<file path="src/rtl/fft_bin_rx.sv">
// Per-bin power (re^2+im^2) stream with bin indexing, frame-end tagging and peak search; 3-cycle latency.
// A single enable stalls every stage together, so s_axis_tready drops when the output beat is held.
module fft_bin_rx #(
  parameter int DATA_W    = 16,
  parameter int LOG2N_MAX = 12
) (
  input  logic                    aclk,
  input  logic                    areset,
  input  logic [3:0]              cfg_log2n,
  input  logic [2*DATA_W-1:0]     s_axis_tdata,
  input  logic                    s_axis_tvalid,
  output logic                    s_axis_tready,
  input  logic                    s_axis_tlast,
  output logic [2*DATA_W-1:0]     m_axis_tdata,
  output logic [LOG2N_MAX-1:0]    m_axis_tuser,
  output logic                    m_axis_tvalid,
  input  logic                    m_axis_tready,
  output logic                    m_axis_tlast,
  output logic                    peak_valid,
  output logic [LOG2N_MAX-1:0]    peak_bin,
  output logic [2*DATA_W-1:0]     peak_mag,
  output logic                    evt_tlast_missing,
  output logic                    evt_tlast_unexpected
);

  localparam int W2 = 2 * DATA_W;
  localparam int BW = LOG2N_MAX;
  localparam logic [3:0] L_MIN = 4'd3;
  localparam logic [3:0] L_MAX = 4'(LOG2N_MAX);
  localparam logic [BW-1:0] BIN_ONE = {{(BW-1){1'b0}}, 1'b1};

  // Highest bin index of a frame for the requested size, after clamping.
  function automatic logic [BW-1:0] last_bin_of(input logic [3:0] log2n);
    logic [3:0]  l;
    logic [BW:0] one;
    logic [BW:0] n;
    logic [BW:0] nm1;
    if (log2n < L_MIN)      l = L_MIN;
    else if (log2n > L_MAX) l = L_MAX;
    else                    l = log2n;
    one    = '0;
    one[0] = 1'b1;
    n      = one << l;
    nm1    = n - one;
    return nm1[BW-1:0];
  endfunction

  logic            en;
  logic            acc;
  logic [BW-1:0]   bin_cnt;
  logic [BW-1:0]   last_lat;
  logic [BW-1:0]   cur_last;
  logic            is_last;

  assign en            = !m_axis_tvalid | m_axis_tready;
  assign s_axis_tready = en & !areset;
  assign acc           = s_axis_tvalid & s_axis_tready;

  // Frame size is taken from cfg_log2n only when bin 0 is on the input.
  always_comb begin
    cur_last = last_lat;
    if (bin_cnt == '0) cur_last = last_bin_of(cfg_log2n);
    is_last = (bin_cnt == cur_last);
  end

  always_ff @(posedge aclk or posedge areset) begin
    if (areset) begin
      bin_cnt              <= '0;
      last_lat             <= '0;
      evt_tlast_unexpected <= 1'b0;
      evt_tlast_missing    <= 1'b0;
    end else begin
      evt_tlast_unexpected <= acc & s_axis_tlast & ~is_last;
      evt_tlast_missing    <= acc & ~s_axis_tlast & is_last;
      if (acc) begin
        if (bin_cnt == '0) last_lat <= cur_last;
        bin_cnt <= is_last ? '0 : bin_cnt + BIN_ONE;
      end
    end
  end

  logic                     s1_vld;
  logic signed [DATA_W-1:0] s1_re;
  logic signed [DATA_W-1:0] s1_im;
  logic [BW-1:0]            s1_bin;
  logic                     s1_last;
  logic signed [W2-1:0]     re_x;
  logic signed [W2-1:0]     im_x;
  logic signed [W2-1:0]     sq_re;
  logic signed [W2-1:0]     sq_im;
  logic                     s2_vld;
  logic [W2-1:0]            s2_rr;
  logic [W2-1:0]            s2_ii;
  logic [BW-1:0]            s2_bin;
  logic                     s2_last;
  logic [W2-1:0]            pwr;

  assign re_x  = {{DATA_W{s1_re[DATA_W-1]}}, s1_re};
  assign im_x  = {{DATA_W{s1_im[DATA_W-1]}}, s1_im};
  assign sq_re = re_x * re_x;
  assign sq_im = im_x * im_x;
  // Largest possible sum is 2^(W2-1), so the unsigned add cannot wrap.
  assign pwr   = s2_rr + s2_ii;

  always_ff @(posedge aclk or posedge areset) begin
    if (areset) begin
      s1_vld        <= 1'b0;
      s1_re         <= '0;
      s1_im         <= '0;
      s1_bin        <= '0;
      s1_last       <= 1'b0;
      s2_vld        <= 1'b0;
      s2_rr         <= '0;
      s2_ii         <= '0;
      s2_bin        <= '0;
      s2_last       <= 1'b0;
      m_axis_tvalid <= 1'b0;
      m_axis_tdata  <= '0;
      m_axis_tuser  <= '0;
      m_axis_tlast  <= 1'b0;
    end else if (en) begin
      s1_vld        <= s_axis_tvalid;
      s1_re         <= s_axis_tdata[DATA_W-1:0];
      s1_im         <= s_axis_tdata[W2-1:DATA_W];
      s1_bin        <= bin_cnt;
      s1_last       <= is_last;
      s2_vld        <= s1_vld;
      s2_rr         <= sq_re;
      s2_ii         <= sq_im;
      s2_bin        <= s1_bin;
      s2_last       <= s1_last;
      m_axis_tvalid <= s2_vld;
      m_axis_tdata  <= pwr;
      m_axis_tuser  <= s2_bin;
      m_axis_tlast  <= s2_vld & s2_last;
    end
  end

  logic            s3_load;
  logic            take_new;
  logic [W2-1:0]   run_mag;
  logic [BW-1:0]   run_bin;
  logic [W2-1:0]   best_mag;
  logic [BW-1:0]   best_bin;

  assign s3_load = en & s2_vld;

  // Strictly-greater compare keeps the lowest bin on ties.
  always_comb begin
    take_new = (s2_bin == '0) || (pwr > run_mag);
    best_mag = run_mag;
    best_bin = run_bin;
    if (take_new) begin
      best_mag = pwr;
      best_bin = s2_bin;
    end
  end

  always_ff @(posedge aclk or posedge areset) begin
    if (areset) begin
      run_mag    <= '0;
      run_bin    <= '0;
      peak_mag   <= '0;
      peak_bin   <= '0;
      peak_valid <= 1'b0;
    end else begin
      peak_valid <= s3_load & s2_last;
      if (s3_load) begin
        run_mag <= best_mag;
        run_bin <= best_bin;
        if (s2_last) begin
          peak_mag <= best_mag;
          peak_bin <= best_bin;
        end
      end
    end
  end

endmodule

</file>
<file path="config.mk">
export PLATFORM = asap7
export DESIGN_NAME = fft_bin_rx
export DESIGN_NICKNAME = d
export VERILOG_FILES = /design/src/rtl/fft_bin_rx.sv
export SDC_FILE = /design/constraint.sdc
export NUM_CORES = 2
export LEC_CHECK = 0
export ABC_AREA = 1
export BUFFER_PORTS_ARGS = -buffer_cell BUFx4_ASAP7_75t_R
export CORE_UTILIZATION = 45
export CORNER = TC
export CTS_CLUSTER_SIZE = 8
export DETAILED_ROUTE_END_ITERATION = 8
export PLACE_DENSITY = 0.72
export SYNTH_ARGS = -nofsm -noshare
export SYNTH_HDL_FRONTEND = slang
export SYNTH_SLANG_ARGS = --single-unit
</file>
<file path="constraint.sdc">
# times in ps, capacitances in fF
create_clock -name aclk -period 2540 [get_ports aclk]
set_input_delay 254 -clock aclk [delete_from_list [all_inputs] [get_ports aclk]]
set_output_delay 254 -clock aclk [all_outputs]
set_load 2 [all_outputs]
</file>
==> flow_metrics.py <==
metrics = {
    "grt": {
        "grt_pass1_wl_mm": 15.6,
        "grt-ovfl-total": 0,
        "grt_max_degree": 104,
        "grtUsageTotal": 0.0966,
        "grt_pass1_vias": 29897,
    },
    "placement": {
        "portBuffers": 134,
        "routabilityCongestion": 0.596,
        "dp_hpwl_mm": 7.80,
        "dpl.cell_count": 4563,
    },
    "route": {
        "avgViaCountPerCell": 6.97,
        "firstDrtPassIters": 4,
        "route.detailed.drc": 0,
        "wl_m4_mm": 1.12,
        "wl_per_cell_um": 2.12,
        "ant_nets": 0,
        "num_vias": 32135,
        "wirelength_m2_mm": 3.67,
        "wl_mm": 9.79,
        "drt_iter0_markers": 884,
        "wl_m3_mm": 4.86,
    },
    "synthesis": {
        "syn_inst": 4001,
        "synth_xor_area_frac": 0.147,
        "synthFlopType": "DFFASRHQNx1",
        "yosys.area.top_type": "DFFASRHQNx1",
        "synth_area_per_cell_um2": 0.123,
        "synth_comb_area_leader": "simple AND/OR/NAND/NOR gates",
        "ys_seq_elements": 283,
        "synth_most_common_cell": "INVx1",
        "synthArstFlopShare": 1.00,
        "yosys.area.top_type_share": 0.218,
        "ys_top_cells_by_count": "INVx1, NOR2x1, XOR2x2",
        "yosysWarnings": 1,
        "synth_cell_types": 44,
        "synthTopCellsByArea": "DFFASRHQNx1, FAx1, XOR2x2, NOR2x1, INVx1",
        "synthesis.area_um2": 493,
        "synth.yosys.seq_area_share": 0.218,
        "synth-simple-area-share": 0.222,
        "synth_compound_area_frac": 0.164,
        "synth_fa_ha_area_frac": 0.142,
    },
    "die": {
        "die_x_um": 35.1,
        "initial_core_util": 0.452,
        "die_area_mm2": 0.00123,
        "die_h_um": 35.1,
        "coreArea_mm2": 0.00109,
        "io_pins": 135,
        "num_rows": 122,
    },
    "clocking": {
        "cts_max_path_buffers": 3,
        "cts_root_buffer": "BUFx8",
        "htreeDepth": 2,
        "path_clk_slew_ps": 10,
        "hold_buffers": 0,
        "cts_tree": "done",
        "clock-sinks": 283,
        "ctsResizeCount": 0,
        "cts_made_buffers": 41,
        "cts_setup_buffers": 0,
        "worstSkewPairLatency_ps": 97,
    },
    "setup_path": {
        "cpMostUsedCell": "FAx1",
        "slowest_stage": "DFFASRHQNx1",
        "reg2reg_setup_slack_ps": 1482,
        "r2r_cells": 22,
        "crit_start": "s1_im[4]",
        "slowest_delay_ps": 120,
        "cp-start-kind": "register",
        "crit_type": "reg -> reg",
        "worstPathRequired_ps": 2622,
        "endpoint_kind": "register",
        "regToRegEndpoint": "s2_ii[26]",
        "arrival_ps": 1140,
        "path_cells": "INVx1 > NAND2x1 > FAx1 > FAx1 > INVx1 > FAx1 > INVx1 > FAx1 > INVx1 > FAx1 > INVx1 > FAx1 > XOR2x2 > AND2x2 > AO221x1 > AO21x1 > AO21x1 > AO21x1 > AO21x1 > AOI21x1 > XNOR2x2 > AO21x1",
        "critPathMaxFanout": 19,
        "rr_startpoint": "s1_im[4]",
    },
    "finish": {
        "diodes": 0,
        "area_growth_pct": 6.96,
        "drive_gt1_frac": 0.248,
        "final.fill_count": 5495,
        "fin_nets": 4670,
        "stdcell_count": 4609,
    },
    "min_path": {
        "hold_path.startpoint": "last_lat[0]",
        "hp-class": "reg -> reg",
        "hold_depth": 1,
        "hold_end": "last_lat[0]",
    },
    "timing": {
        "finalSetupViolations": 0,
        "rsz0062_at_grt": "no",
        "maxSlewHeadroom": -0.184,
        "max_freq_mhz": 945,
        "maxSlewViolCount": 55,
        "finClkSkew_ps": 11.7,
        "worst_slew_pin_slew_ps": 379,
        "tns_ps": 0,
        "timing.final.crit_share": 0.417,
        "period_needed_ps": 1058,
        "hold_viol_final": 0,
    },
    "run_status": {
        "violations": "max-slew violations",
        "outcome": "finished with violations",
    },
    "run": {
        "max_cap_violations": 0,
    },
}
-- state kept, by name (all words and copies together) (netlist names), 12 cells and up --
signal        cells
bin_cnt          12
peak_bin         12
s2_rr            31
run_bin          12
s2_bin           12
s1_bin           12
s1_im            16
s2_ii            31
last_lat         12
m_axis_tdata     32
peak_mag         32
m_axis_tuser     12
run_mag          32
s1_re            16
-- critical path, delay by kind of cell, from the launching register on --
kind | cells | cell delay, ps
adder cells (fa/ha/maj) | 6 | 393
AO/OA/AOI/OAI | 7 | 191
buffers and inverters | 5 | 183
flip-flops | 1 | 120
XOR/XNOR | 2 | 80
AND/OR/NAND/NOR | 2 | 70
-- metrics by stage --
stage / hold WS, ps / utilization / cell area (µm²) / setup slack (ps)
floorplan: 56.2 / - / 505 / 1503
global placement: 57.9 / 0.471 / 513 / 1501
detailed placement: 58.0 / 0.471 / 513 / 1498
CTS: 58.2 / 0.484 / 527 / 1490
global route: 59.1 / 0.484 / 527 / 1445
finish: 58.1 / 0.484 / 527 / 1482
-- cell usage in the layout, fill, tap and decap left out, drive strengths merged, types with 17 or more instances in the layout --
cell type	count
OR3	25
AND2	240
OA21	69
BUF	196
AO21	296
AO32	79
NOR2	574
INV	827
OAI21	106
TIEHI	283
MAJ	24
NAND3	49
XNOR2	71
NAND2	186
XOR2	380
AO22	17
FA	328
AOI21	167
DFFASRHQN	283
AND3	36
-- cells by family after synthesis --
kind of cell | Yosys count
AOI/OAI and AO/OA | 765
other | 2
DFF | 283
and+or+nand+nor | 1144
buffers and inverters | 1004
adders and majority gates | 352
xor gates and xnor gates | 451
-- per-layer routing --
layer  vias up  GRT usage  share of wire
M1       11791          -              -
M2       18319      0.238           0.37
M3        1881      0.198           0.50
M4         144     0.0232           0.11
M5           0     0.0115          0.015
M6           0          0              0
M7           -          0              0
-- area by class of cell --
cell class | instances | area, µm² | area share
inverter | 825 | 36.2 | 0.0687
clock inverter | 3 | 0.787 | 0.00149
multi-input combinational | 2712 | 333 | 0.632
timing repair buffer | 154 | 15.7 | 0.0297
tie | 284 | 12.4 | 0.0236
sequential | 283 | 107 | 0.204
tap | 306 | 8.92 | 0.0169
clock buffer | 42 | 12.7 | 0.0242
-- worst max path at each step --
stage	to	slack, ps	cells past startpoint
5_1_grt	s2_ii[30]	1445	22
4_1_cts	s2_ii[26]	1490	22
2_1_floorplan	bin_cnt[0]	1503	1
6_report	s2_ii[26]	1482	22
3_5_place_dp	s2_ii[30]	1498	22
3_3_place_gp	s2_ii[30]	1501	22
Power is not shown: default switching activity piles up to over one toggle a cycle in this logic, so the estimate is an artifact.
